--- src/rtl/uart_rx.sv ---
// 7E1 UART receiver: 2-flop synchronizer, mid-bit sampling FSM and a single-word
// holding register with valid/ready handshake, parity/frame flags and overrun pulse.
module uart_rx #(
   parameter int CLKS_PER_BIT = 521,
   parameter int HALF_BIT     = CLKS_PER_BIT / 2
) (
   input  logic       clk,
   input  logic       rst_n,
   input  logic       rx_in,
   input  logic       rx_ready,
   output logic [6:0] rx_data,
   output logic       rx_valid,
   output logic       parity_error,
   output logic       frame_error,
   output logic       overrun
);

   localparam int CW = (CLKS_PER_BIT > 1) ? $clog2(CLKS_PER_BIT) : 1;
   localparam logic [CW-1:0] LAST_CNT = CW'(CLKS_PER_BIT - 1);
   localparam logic [CW-1:0] MID_CNT  = CW'(HALF_BIT - 1);

   typedef enum logic [2:0] {IDLE, START, DATA, PARITY, STOP, BREAK} state_t;

   state_t        state;
   logic [CW-1:0] cnt;
   logic [2:0]    idx;
   logic [6:0]    shreg;
   logic          par_bit;

   logic       rx_meta;
   logic       rx_s;
   logic       rx_prev;
   logic [1:0] fill;

   // rx_prev only tracks rx_s once the synchronizer holds real line samples, so a
   // line already low at reset release is never mistaken for a start edge.
   // NOTE: sequential state uses non-blocking assignments so every flop samples
   // pre-edge values regardless of statement order.
   always_ff @(posedge clk or negedge rst_n) begin
      if (!rst_n) begin
         rx_meta <= 1'b1;
         rx_s    <= 1'b1;
         rx_prev <= 1'b0;
         fill    <= 2'b00;
      end else begin
         rx_meta <= rx_in;
         rx_s    <= rx_meta;
         fill    <= {fill[0], 1'b1};
         rx_prev <= rx_s & fill[1];
      end
   end

   always_ff @(posedge clk or negedge rst_n) begin
      if (!rst_n) begin
         state        <= IDLE;
         cnt          <= '0;
         idx          <= '0;
         shreg        <= '0;
         par_bit      <= 1'b0;
         rx_data      <= '0;
         rx_valid     <= 1'b0;
         parity_error <= 1'b0;
         frame_error  <= 1'b0;
         overrun      <= 1'b0;
      end else begin
         overrun <= 1'b0;
         // NOTE: the handshake clear is written first so a reload in STOP later in
         // this block overrides it in the same cycle (last non-blocking write wins).
         if (rx_valid && rx_ready)
            rx_valid <= 1'b0;

         case (state)
            IDLE: begin
               cnt <= '0;
               idx <= '0;
               if (rx_prev && !rx_s)
                  state <= START;
            end

            START: begin
               if (cnt == MID_CNT) begin
                  cnt   <= '0;
                  state <= rx_s ? IDLE : DATA;
               end else begin
                  cnt <= cnt + CW'(1);
               end
            end

            DATA: begin
               if (cnt == LAST_CNT) begin
                  cnt        <= '0;
                  shreg[idx] <= rx_s;
                  if (idx == 3'd6) begin
                     idx   <= '0;
                     state <= PARITY;
                  end else begin
                     idx <= idx + 3'd1;
                  end
               end else begin
                  cnt <= cnt + CW'(1);
               end
            end

            PARITY: begin
               if (cnt == LAST_CNT) begin
                  cnt     <= '0;
                  par_bit <= rx_s;
                  state   <= STOP;
               end else begin
                  cnt <= cnt + CW'(1);
               end
            end

            STOP: begin
               if (cnt == LAST_CNT) begin
                  cnt <= '0;
                  if (!rx_valid || rx_ready) begin
                     rx_data      <= shreg;
                     parity_error <= (par_bit != ^shreg);
                     frame_error  <= !rx_s;
                     rx_valid     <= 1'b1;
                  end else begin
                     overrun <= 1'b1;
                  end
                  state <= rx_s ? IDLE : BREAK;
               end else begin
                  cnt <= cnt + CW'(1);
               end
            end

            BREAK: begin
               cnt <= '0;
               if (rx_s)
                  state <= IDLE;
            end

            default: state <= IDLE;
         endcase
      end
   end

endmodule
--- config.mk ---
export PLATFORM = ihp-sg13g2
export DESIGN_NAME = uart_rx
export DESIGN_NICKNAME = d
export VERILOG_FILES = /design/src/rtl/uart_rx.sv
export SDC_FILE = /design/constraint.sdc
export NUM_CORES = 1
export LEC_CHECK = 0
export BUFFER_PORTS_ARGS = -buffer_cell sg13g2_buf_2
export CAP_MARGIN = 20
export CORE_ASPECT_RATIO = 0.7
export CORE_MARGIN = 25
export CORE_UTILIZATION = 47
export CTS_CLUSTER_DIAMETER = 40
export CTS_CLUSTER_SIZE = 4
export DETAILED_ROUTE_END_ITERATION = 10
export GPL_TIMING_DRIVEN = 1
export PLACE_DENSITY = 0.74
export SLEW_MARGIN = 40
export SYNTH_ARGS = -nofsm -noshare
export SYNTH_HDL_FRONTEND = slang
export SYNTH_SLANG_ARGS = --single-unit
--- constraint.sdc ---
create_clock -name clk -period 1.86 [get_ports clk]
set_clock_uncertainty 0.1 [all_clocks]
set_input_delay 0.279 -clock clk [delete_from_list [all_inputs] [get_ports clk]]
set_output_delay 0.279 -clock clk [all_outputs]
set_load 0.1 [all_outputs]
Word-level counts from Yosys, hierarchy flattened
Index checks and enable logic that the tools add are counted.
- add/sub/neg operators: 2
- $lt $le $gt $ge: 2
- bitwise logic cells: 1
- mux-type cells: 26
- eq/ne operators: 16
- reduce and logical (&&, ||, !) cells: 17
- operators by type and width (kind ; count):
    $mux W3 ; 10
    $pmux W10 S3 ; 1
    $mux W10 ; 2
    $pmux W3 S6 ; 1
    $ne A2 B2 Y1 const B ; 7
    $add A10 B1 Y10 const B ; 1
    $eq A10 B10 Y1 const B ; 1
    $eq A10 B9 Y1 const B ; 1
    $eq A3 B3 Y1 const B ; 3
    $mux W1 ; 8
    $bwmux W7 ; 1
    $reduce_and A7 Y1 ; 1
    $reduce_xor A7 Y1 ; 1
    $eq A3 B2 Y1 const B ; 2
    $pmux W3 S2 ; 1
    $reduce_and A2 Y1 ; 3
    $lt A3 B4 Y1 const B ; 1
    $add A3 B1 Y3 const B ; 1
    $demux W1 S3 ; 1
    $eq A3 B1 Y1 const B ; 1
    $ge A3 B1 Y1 const B ; 1
    $logic_and A1 B1 Y1 ; 3
    $logic_not A3 Y1 ; 1
    $reduce_and A3 Y1 ; 1
    9 further kinds ; 10
- output and inout bits: 11
- register bits after elaboration: 40
- input port bits: 4
- word-level logic and storage cells: 78

Longest topological paths before layout
Gate-level depths: netlist of the first run.
- depth after elaboration: 5
- gate-level depth with buffers: 7
- depth with buffers taken out: 5

Least setup slack after synthesis of the first run
No wires, ideal clock.
- kind: register to register
- start: reg cnt[4]
- end: reg shreg[0]
- library setup time: 122 ps
- cell stages (with the launch flop): 6
- slack: 576 ps
- required time: 1638 ps
- buffers on the path: 0
- arrival: 1062 ps
- clock period less this slack: 1284 ps
- cells stage by stage: dfrbpq_1 -> or2_1 -> or4_2 -> or4_1 -> nor4_1 -> mux2_1
- word-level cells in the longest chain between the ends: 2
- ends and longest elaborated chain (what ; line ; text):
    start: declaration ; 25 ; logic [CW-1:0] cnt;
    start signal: assignment ; 85 ; cnt <= cnt + CW'(1);
    start signal: assignment ; 100 ; cnt <= cnt + CW'(1);
    start signal: assignment ; 110 ; cnt <= cnt + CW'(1);
    $eq A10 B10 Y1 ; 90 ; if (cnt == LAST_CNT) begin
    $reduce_and A2 Y1 (no source line) ; -- ;
    end signal: indexed assignment ; 92 ; shreg[idx] <= rx_s;
    end: declaration ; 27 ; logic [6:0] shreg;
No other way between the ends.
A chain may end at the register's enable or synchronous reset.

Final worst setup path of the first run
- start: reg cnt[0]
- end: reg rx_data[2]
- word-level cells in the longest chain between the ends: 2
- ends and longest elaborated chain (what ; line ; text):
    $eq A10 B10 Y1 ; 115 ; if (cnt == LAST_CNT) begin
    $reduce_and A3 Y1 (no source line) ; -- ;
    end signal: assignment ; 118 ; rx_data <= shreg;
    end: declaration ; 11 ; output logic [6:0] rx_data,
No other way between the ends.

==> results of run 1 <==
report_power, final:
| part | switching (W) | internal [W] |
|---|---|---|
| combinational | 0.0000991 | 0.0000671 |
| clock | 0.000184 | 0.000177 |
| sequential | 0.0000473 | 0.00123 |
cells in the mapped netlist:
cell type,instances
a221oi_1,1
nand4_1,7
and4_1,1
or2_1,2
xnor2_1,10
dfrbpq_1,40
tiehi,1
xor2_1,4
nor3_1,8
a21oi_1,8
nor4_2,1
a21o_1,1
nand2_2,1
o21ai_1,9
nand3b_1,1
or4_1,1
nor4_1,2
nor2_1,20
inv_1,7
buf_1,5
and2_1,4
nand2b_1,2
or4_2,1
nor3_2,1
mux2_1,16
nor2b_1,5
nand3_1,12
a22oi_1,1
and4_2,1
buf_2,2
nand2_1,12
routing by layer:
metal	up-vias	wire [um]
Metal1	738	-
Metal2	664	2620
Metal3	12	2870
Metal4	0	53
Metal5	-	0
final timing paths:
kind,slack (ns),to,start
setup / recovery,0.36,rx_data[2],cnt[0]
hold / removal,0.06,rx_meta,rx_in
setup reg to reg,0.36,rx_data[2],cnt[0]
hold reg to reg,0.10,fill[1],fill[0]
max in group asynchronous,0.93,idx[0],rst_n
min in group asynchronous,0.18,rx_meta,rst_n
registers in the layout (all words and copies together), names as in the netlist:
name / flops
par_bit: 1
shreg: 7
fill: 2
rx_meta: 1
idx: 3
frame_error: 1
rx_valid: 1
state: 3
rx_data: 7
overrun: 1
rx_prev: 1
parity_error: 1
rx_s: 1
cnt: 10
critical path: cells and delay by family, from the launching register on:
family	cells	cell delay, ns
buffers and inverters	1	0.21
flip-flops	1	0.23
AND/OR/NAND/NOR	4	0.66
multiplexers	1	0.18
through the flow:
| step | total power [W] | instances | instance area, um^2 |
|---|---|---|---|
| 6_report | 0.00180 | 215 | 3790 |
| 5_1_grt | 0.00187 | 215 | 3790 |
| 4_1_cts | 0.00181 | 215 | 3790 |
| 3_5_place_dp | 0.00145 | 206 | 3660 |
| 3_3_place_gp | 0.00145 | 206 | 3660 |
| 2_1_floorplan | 0.00141 | 187 | 3500 |
kinds of logic (layout without fill, tap and decap cells):
family                    after synthesis  in the layout  share of synthesized area, %
and+or+nand+nor                        82             82                          21.5
other                                   1              1                         0.207
DFF                                    40             40                          56.0
xor gates and xnor gates               14             14                          5.81
muxes                                  16             16                          8.30
buffers and inverters                  14             42                          2.65
AOI/OAI and AO/OA                      20             20                          5.50
area by class of cell:
cell class / instances / area [um^2] / area share, %
timing repair buffer: 26 / 214 / 5.65
tie: 1 / 7.26 / 0.192
inverter: 7 / 38.1 / 1.01
sequential: 40 / 1960 / 51.7
clock buffer: 9 / 131 / 3.45
multi-input combinational: 132 / 1440 / 38.0
==> impl_metrics.py, run 1 <==
metrics = {
    "clock_tree": {
        "cts_resized": 0,
        "clk_latency_ns": 0.23,
        "h-tree-depth": 3,
        "cts_made_buffers": 9,
        "cts_root_buf": "buf_4",
        "clockBufferDepth": 2,
        "cts.sinks": 40,
        "clk_pin_slew_ns": 0.04,
        "cts_tree": "done",
        "postCtsHoldBufs": 0,
        "cts_setup_buffers": 0,
    },
    "critical_path": {
        "slowest_delay_ns": 0.23,
        "cp_slowest_cell": "dfrbpq_1",
        "crit_chain": "nor2_1, nand4_1, nor2_1, nand3_1, buf_1, mux2_1",
        "cp-end-kind": "register",
        "cp_common_cell": "nor2_1",
        "worstPathMaxFanout": 8,
        "cp.arrival_ns": 1.51,
        "critPathLaunchType": "register",
        "critical_path_class": "reg -> reg",
        "cp.required_ns": 1.87,
        "reg2regPathDepth": 6,
    },
    "drt": {
        "post-route-drc-count": 0,
        "drt_iter0_drc": 62,
        "vias": 1414,
        "drt_wl_total_um": 5550,
        "drtPass1Iterations": 4,
        "avgViaCountPerCell": 6.58,
        "postRouteAntennaNets": 0,
        "wire_per_inst_um": 25.8,
    },
    "cells_and_area": {
        "post-route-util_pct": 54.5,
        "final_common_cell": "dfrbpq_1",
        "final_cell_mix": "dfrbpq_1 (40), nor2_1 (20), mux2_1 (16)",
        "drive_above_1_share_pct": 13.0,
        "n_antenna_cell": 0,
        "nets": 221,
        "syn_to_final_growth_pct": 8.30,
        "fillers": 371,
    },
    "die": {
        "rows": 18,
        "tapCellCount": 0,
        "die_y_um": 122,
        "die_area_um2": 18700,
        "io_pins": 15,
        "initial_core_util_pct": 50.3,
        "core_area_um2": 6960,
        "die_w_um": 153,
    },
    "sta": {
        "worst_slew_pin_slew_ns": 0.340,
        "slew_headroom_pct": 86.4,
        "fin_crit_ns": 1.50,
        "worst_slack_ns": 0.356,
        "setup_tns_ns": 0,
        "fmax_mhz": 665,
        "fin_crit_sh_pct": 80.8,
        "rsz0062_at_grt": "no",
        "fin_hold_ws_ns": 0.0561,
        "slew_viol_final": 0,
        "hold_violations": 0,
        "setup_viol": 0,
        "fanout_violations": 0,
    },
    "synthesis": {
        "synth_area_um2": 3500,
        "ys_ff_latch": 40,
        "syn_area_per_cell_um2": 18.7,
        "synth_top_area_share_pct": 56.0,
        "yosysTopAreaCell": "dfrbpq_1",
        "synth_fp_nets": 191,
        "ys_seq_area_share_pct": 56.0,
        "synth_cell_types": 31,
        "netlist_instances": 187,
        "ys_top_cells_by_area": "dfrbpq_1 (56%), mux2_1 (8.3%), nor2_1 (4.1%), xnor2_1 (4.1%), nand3_1 (3.1%)",
        "yosysWarnings": 1,
    },
    "grt": {
        "grtUsagemetal3_pct": 8.08,
        "grt.total_usage_pct": 4.40,
        "first_global_vias": 1465,
        "grt_max_degree": 9,
        "overflow": 0,
        "metal2_usage_pct": 9.72,
        "grt_pass1_wl_um": 8970,
        "gr-usage-metal4_pct": 0,
        "grt.busiest_layer": "Metal2",
        "antenna_found_initial": 0,
    },
    "run_status": {
        "outcome": "finished, final reports clean",
    },
    "job": {
        "cap_violations": 0,
    },
    "pwr": {
        "p_leak_nw": 217,
        "power.density_nw_per_um2": 476,
        "ir_drop_mv": 3.32,
    },
    "hold_path": {
        "whs_path_depth": 2,
        "hp-class": "in -> reg",
    },
    "place": {
        "gp_congestion": 0.492,
        "post-place-ws_ns": 0.392,
        "io_buffers": 14,
        "dp_hpwl_um": 4220,
    },
}
Note: power is estimated with default switching activity, not from simulation.
==> run 2: changes to the inputs <==
Clock period 1.86 ns to 1.5 ns, I/O delays scaled along.
==> run 2 against run 1 <==
Against the previous run:
- clock power grew 25%
- worst setup slack got worse by 0.24 ns
- critical path depth is the same
- non-clock buffer count up 11
- via count is 0.71% lower
- critical endpoint is now shreg[5]
- largest cell class unchanged
==> impl_metrics.py, run 2 (synthesized netlist as in run 1, its figures left out) <==
metrics = {
    "die": {
        "io_pins": 15,
        "tapCellCount": 0,
        "core_area_um2": 6960,
        "die_area_um2": 18700,
        "die_y_um": 122,
        "initial_core_util_pct": 50.3,
        "die_w_um": 153,
        "rows": 18,
    },
    "clock_tree": {
        "clockBufferDepth": 2,
        "cts_root_buf": "buf_4",
        "cts_tree": "done",
        "cts.sinks": 40,
        "h-tree-depth": 3,
        "cts_made_buffers": 9,
        "clk_pin_slew_ns": 0.04,
        "clk_latency_ns": 0.23,
    },
    "cells_and_area": {
        "multiInputGateArea_um2": 1440,
        "final_common_cell": "dfrbpq_1",
        "syn_to_final_growth_pct": 11.5,
        "largest_reg_flops": 10,
        "top_regs": "cnt (10), rx_data (7), shreg (7)",
        "post-route-util_pct": 56.1,
        "seqCellArea_um2": 1960,
        "final_cell_mix": "dfrbpq_1 (40), nor2_1 (20), buf_1 (18)",
        "n_antenna_cell": 0,
        "drive_above_1_share_pct": 14.2,
        "largest-register": "cnt",
        "nets": 232,
        "fillers": 386,
    },
    "hold_path": {
        "hold_start": "fill[0]",
        "hp-class": "reg -> reg",
        "whs_endpoint": "fill[1]",
        "whs_path_depth": 0,
    },
    "sta": {
        "fin_hold_ws_ns": 0.0965,
        "hold_violations": 0,
        "worst_slack_ns": 0.121,
        "worst_slew_pin_slew_ns": 0.349,
        "rsz0062_at_grt": "no",
        "fmax_mhz": 725,
        "setup_tns_ns": 0,
        "fin_crit_ns": 1.38,
        "fin_crit_sh_pct": 91.9,
        "setup_viol": 0,
        "slew_headroom_pct": 86.1,
        "fanout_violations": 0,
        "slew_viol_final": 0,
    },
    "grt": {
        "antenna_found_initial": 0,
        "grt.total_usage_pct": 4.25,
        "grtUsagemetal3_pct": 7.55,
        "gr-usage-metal4_pct": 0,
        "first_global_vias": 1502,
        "metal2_usage_pct": 9.75,
        "grt.busiest_layer": "Metal2",
        "overflow": 0,
        "grt_max_degree": 9,
        "grt_pass1_wl_um": 8740,
    },
    "drt": {
        "drtPass1Iterations": 4,
        "drt_iter0_drc": 37,
        "post-route-drc-count": 0,
        "postRouteAntennaNets": 0,
        "vias": 1404,
        "avgViaCountPerCell": 6.21,
        "drt_wl_total_um": 5420,
        "wire_per_inst_um": 24.0,
    },
    "critical_path": {
        "critPathLaunchType": "register",
        "cp-end-kind": "register",
        "reg2regPathDepth": 6,
        "r2r-end": "shreg[5]",
        "rrSetupSlack_ns": 0.12,
        "timing.rr.start": "cnt[4]",
        "worstPathMaxFanout": 7,
        "cp.required_ns": 1.51,
        "cp.arrival_ns": 1.39,
        "critical_path_class": "reg -> reg",
    },
    "place": {
        "io_buffers": 14,
        "gp_congestion": 0.490,
        "dp_hpwl_um": 4130,
        "post-place-ws_ns": 0.114,
    },
    "job": {
        "cap_violations": 0,
    },
    "pwr": {
        "power.density_nw_per_um2": 579,
        "ir_drop_mv": 4.11,
        "p_leak_nw": 208,
    },
    "run_status": {
        "outcome": "finished, final reports clean",
    },
}
run 2: changes by cell type in the layout (fill, tap and decap cells not counted), sizes merged:
cell         before  now
buf              35   45
dlygate4sd3       0    1
run 2: power by group:
group | switching (W) | total [W] | internal [W]
sequential | 0.0000431 | 0.00157 | 0.00153
combinational | 0.000142 | 0.000237 | 0.0000942
clock | 0.000231 | 0.000451 | 0.000220
total | 0.000417 | 0.00226 | 0.00184
run 2: what timing repair did:
action / CTS / global route
hold buffers: 0 / 1
setup buffers: 0 / 5
hold endpoints to repair: 0 / 1
resized for setup: 0 / 0
setup endpoints to repair: 0 / 9
run 2: cell type report:
class	instances	share of cell area, %
flip-flops and latches	40	50.3
multi-input cells	132	36.9
repair buffers	37	8.33
clock buffers	9	3.35
inverters	7	0.977
tie cells	1	0.186
run 2: metal layers:
metal,wire length (um),vias to the layer above,part of all wire [%]
Metal1,-,761,-
Metal2,2650,630,49
Metal3,2700,13,50
Metal4,76,0,1.4
Metal5,0,-,0
run 2: critical path, stage by stage, from the launching register on:
cell and delay [ns]:
dfrbpq_1 0.20, or2_1 0.13, or4_2 0.24, nor3_2 0.19, buf_1 0.11, nand4_1 0.13
mux2_1 0.16
run 2: worst max path at each step:
stage | from | end | slack (ns)
global placement | cnt[4] | frame_error | 0.17
finish | cnt[4] | shreg[5] | 0.12
detailed placement | cnt[1] | shreg[6] | 0.11
CTS | cnt[1] | shreg[6] | 0.09
global route | cnt[4] | shreg[5] | 0.04
floorplan | cnt[4] | shreg[0] | 0.22
run 2: per-stage QoR:
stage / area (um^2) / instances / power [W]
2_1_floorplan: 3500 / 187 / 0.00174
3_3_place_gp: 3710 / 211 / 0.00181
3_5_place_dp: 3710 / 211 / 0.00182
4_1_cts: 3840 / 220 / 0.00226
5_1_grt: 3900 / 226 / 0.00235
6_report: 3900 / 226 / 0.00226
==> run 3: changes to the inputs <==
==> constraint.sdc (replaced) <==
create_clock -name clk -period 1.5 [get_ports clk]
set_clock_uncertainty 0.1 [all_clocks]
set_input_delay 0.3 -clock clk [delete_from_list [all_inputs] [get_ports clk]]
set_output_delay 0.3 -clock clk [all_outputs]
set_load 0.1 [all_outputs]
==> run 3 against run 2 <==
Against the previous run:
- cell area fell by 0.70%
- worst setup slack worse by 0.024 ns
- global-route usage rose by 0.070 points
- critical path depth is 1 lower
- clock power down 1%
- sequential cell count is the same
- cell count is 0.44% lower
- largest cell class unchanged
- largest power group unchanged
- register-to-register slack lost 0.02 ns
- total power shrank 0.28%
==> impl_metrics.py, run 3 (synthesized netlist as in run 1, its figures left out) <==
metrics = {
    "run_status": {
        "outcome": "finished, final reports clean",
    },
    "critical_path": {
        "setup.worst_path.start": "cnt[4]",
        "cp.arrival_ns": 1.41,
        "critPathLaunchType": "register",
        "endpoint": "shreg[6]",
        "rrSetupSlack_ns": 0.1,
        "r2r-end": "shreg[6]",
        "cp_slowest_cell": "or4_2",
        "timing.rr.start": "cnt[4]",
        "crit_family": "simple AND/OR/NAND/NOR gates",
        "critical_path_class": "reg -> reg",
        "crit_chain": "or2_1, or4_2, nor3_2, nand4_1, mux2_1",
        "worstPathMaxFanout": 6,
        "cp-end-kind": "register",
        "slowest_delay_ns": 0.24,
        "cp_num_cells": 5,
        "cp.required_ns": 1.51,
        "cp_num_buf_inv": 0,
        "reg2regPathDepth": 5,
    },
    "grt": {
        "overflow": 0,
        "grt_max_degree": 9,
        "grt.total_usage_pct": 4.32,
        "antenna_found_initial": 0,
        "first_global_vias": 1464,
        "grt_pass1_wl_um": 8840,
    },
    "sta": {
        "fmax_mhz": 713,
        "fin_hold_ws_ns": 0.0805,
        "slew_viol_final": 0,
        "hold_violations": 0,
        "slew_headroom_pct": 88.0,
        "fanout_violations": 0,
        "worst_slew_pin_slew_ns": 0.301,
        "setup_viol": 0,
        "fin_crit_ns": 1.40,
        "setup_tns_ns": 0,
        "fin_crit_sh_pct": 93.5,
        "rsz0062_at_grt": "no",
    },
    "cells_and_area": {
        "nets": 231,
        "post-route-util_pct": 55.7,
        "n_antenna_cell": 0,
        "largest-register": "cnt",
        "final_cell_mix": "dfrbpq_1 (40), nor2_1 (20), buf_2 (20)",
        "largest_reg_flops": 10,
        "drive_above_1_share_pct": 15.1,
        "final_common_cell": "dfrbpq_1",
        "fillers": 366,
        "syn_to_final_growth_pct": 10.7,
        "top_regs": "cnt (10), rx_data (7), shreg (7)",
    },
    "clock_tree": {
        "cts.sinks": 40,
        "cts_made_buffers": 9,
        "cts_resized": 0,
        "clk_latency_ns": 0.23,
        "postCtsHoldBufs": 0,
        "cts_root_buf": "buf_4",
        "clockBufferDepth": 2,
        "cts_tree": "done",
        "cts_setup_buffers": 0,
        "h-tree-depth": 3,
        "clk_pin_slew_ns": 0.04,
    },
    "pwr": {
        "p_leak_nw": 212,
        "ir_drop_mv": 5.37,
        "power.density_nw_per_um2": 581,
    },
    "die": {
        "die_y_um": 122,
        "die_area_um2": 18700,
        "tapCellCount": 0,
        "rows": 18,
        "initial_core_util_pct": 50.3,
        "die_w_um": 153,
        "io_pins": 15,
        "core_area_um2": 6960,
    },
    "place": {
        "dp_hpwl_um": 4160,
        "gp_congestion": 0.491,
        "io_buffers": 14,
    },
    "drt": {
        "vias": 1438,
        "post-route-drc-count": 0,
        "avgViaCountPerCell": 6.39,
        "drtPass1Iterations": 4,
        "drt_iter0_drc": 114,
        "drt_wl_total_um": 5450,
        "route.metal3.wl_um": 2670,
        "routedLengthmetal2_um": 2620,
        "wl_metal4_um": 139,
        "postRouteAntennaNets": 0,
        "wire_per_inst_um": 24.2,
    },
    "hold_path": {
        "hp-class": "in -> reg",
    },
    "job": {
        "cap_violations": 0,
    },
}
==> run 3: cell types whose count changed in the layout (fill, tap and decap cells not counted) <==
cell,change
buf_1,-2
buf_2,+3
buf_8,-1
dlygate4sd3_1,-1
==> run 3: layout make-up <==
type | count | area, um^2 | share of cell area [%]
repair buffers | 36 | 298 | 7.69
clock buffers | 9 | 131 | 3.37
multi-input cells | 132 | 1440 | 37.2
flip-flops and latches | 40 | 1960 | 50.6
tie cells | 1 | 7.26 | 0.187
inverters | 7 | 38.1 | 0.984
==> run 3: power breakdown <==
| part | switching [W] | internal, W | total, W |
|---|---|---|---|
| clock network | 0.000225 | 0.000219 | 0.000445 |
| logic | 0.000141 | 0.0000924 | 0.000233 |
| registers | 0.0000462 | 0.00153 | 0.00157 |
==> run 3: metrics by stage <==
step | instance area, um^2 | worst slack [ns] | power, W | cells
global route | 3870 | 0.0182 | 0.00234 | 225
floorplan | 3500 | 0.216 | 0.00174 | 187
finish | 3870 | 0.0969 | 0.00225 | 225
CTS | 3860 | 0.105 | 0.00226 | 224
global placement | 3730 | 0.164 | 0.00181 | 215
detailed placement | 3730 | 0.134 | 0.00182 | 215
==> run 3: worst min path at each step <==
stage | start | end | depth (start not counted)
finish | rx_in | rx_meta | 2
global route | rx_in | rx_meta | 2
CTS | rx_in | rx_meta | 2
detailed placement | rx_meta | rx_s | 0
global placement | fill[0] | fill[1] | 0
floorplan | fill[0] | fill[1] | 0
==> run 3: worst reg2reg max path, delay by kind of cell (launching register included) <==
family / cells / stage delay, ns
AND/OR/NAND/NOR: 4 / 0.81
flip-flops: 1 / 0.21
multiplexers: 1 / 0.17
==> run 3: layer usage <==
layer	share of wire [%]	up-vias	GRT usage, %
Metal3	49	33	7.42
Metal4	2.6	2	0
Metal2	48	647	10.3
Metal5	0.22	-	0
Metal1	-	756	-
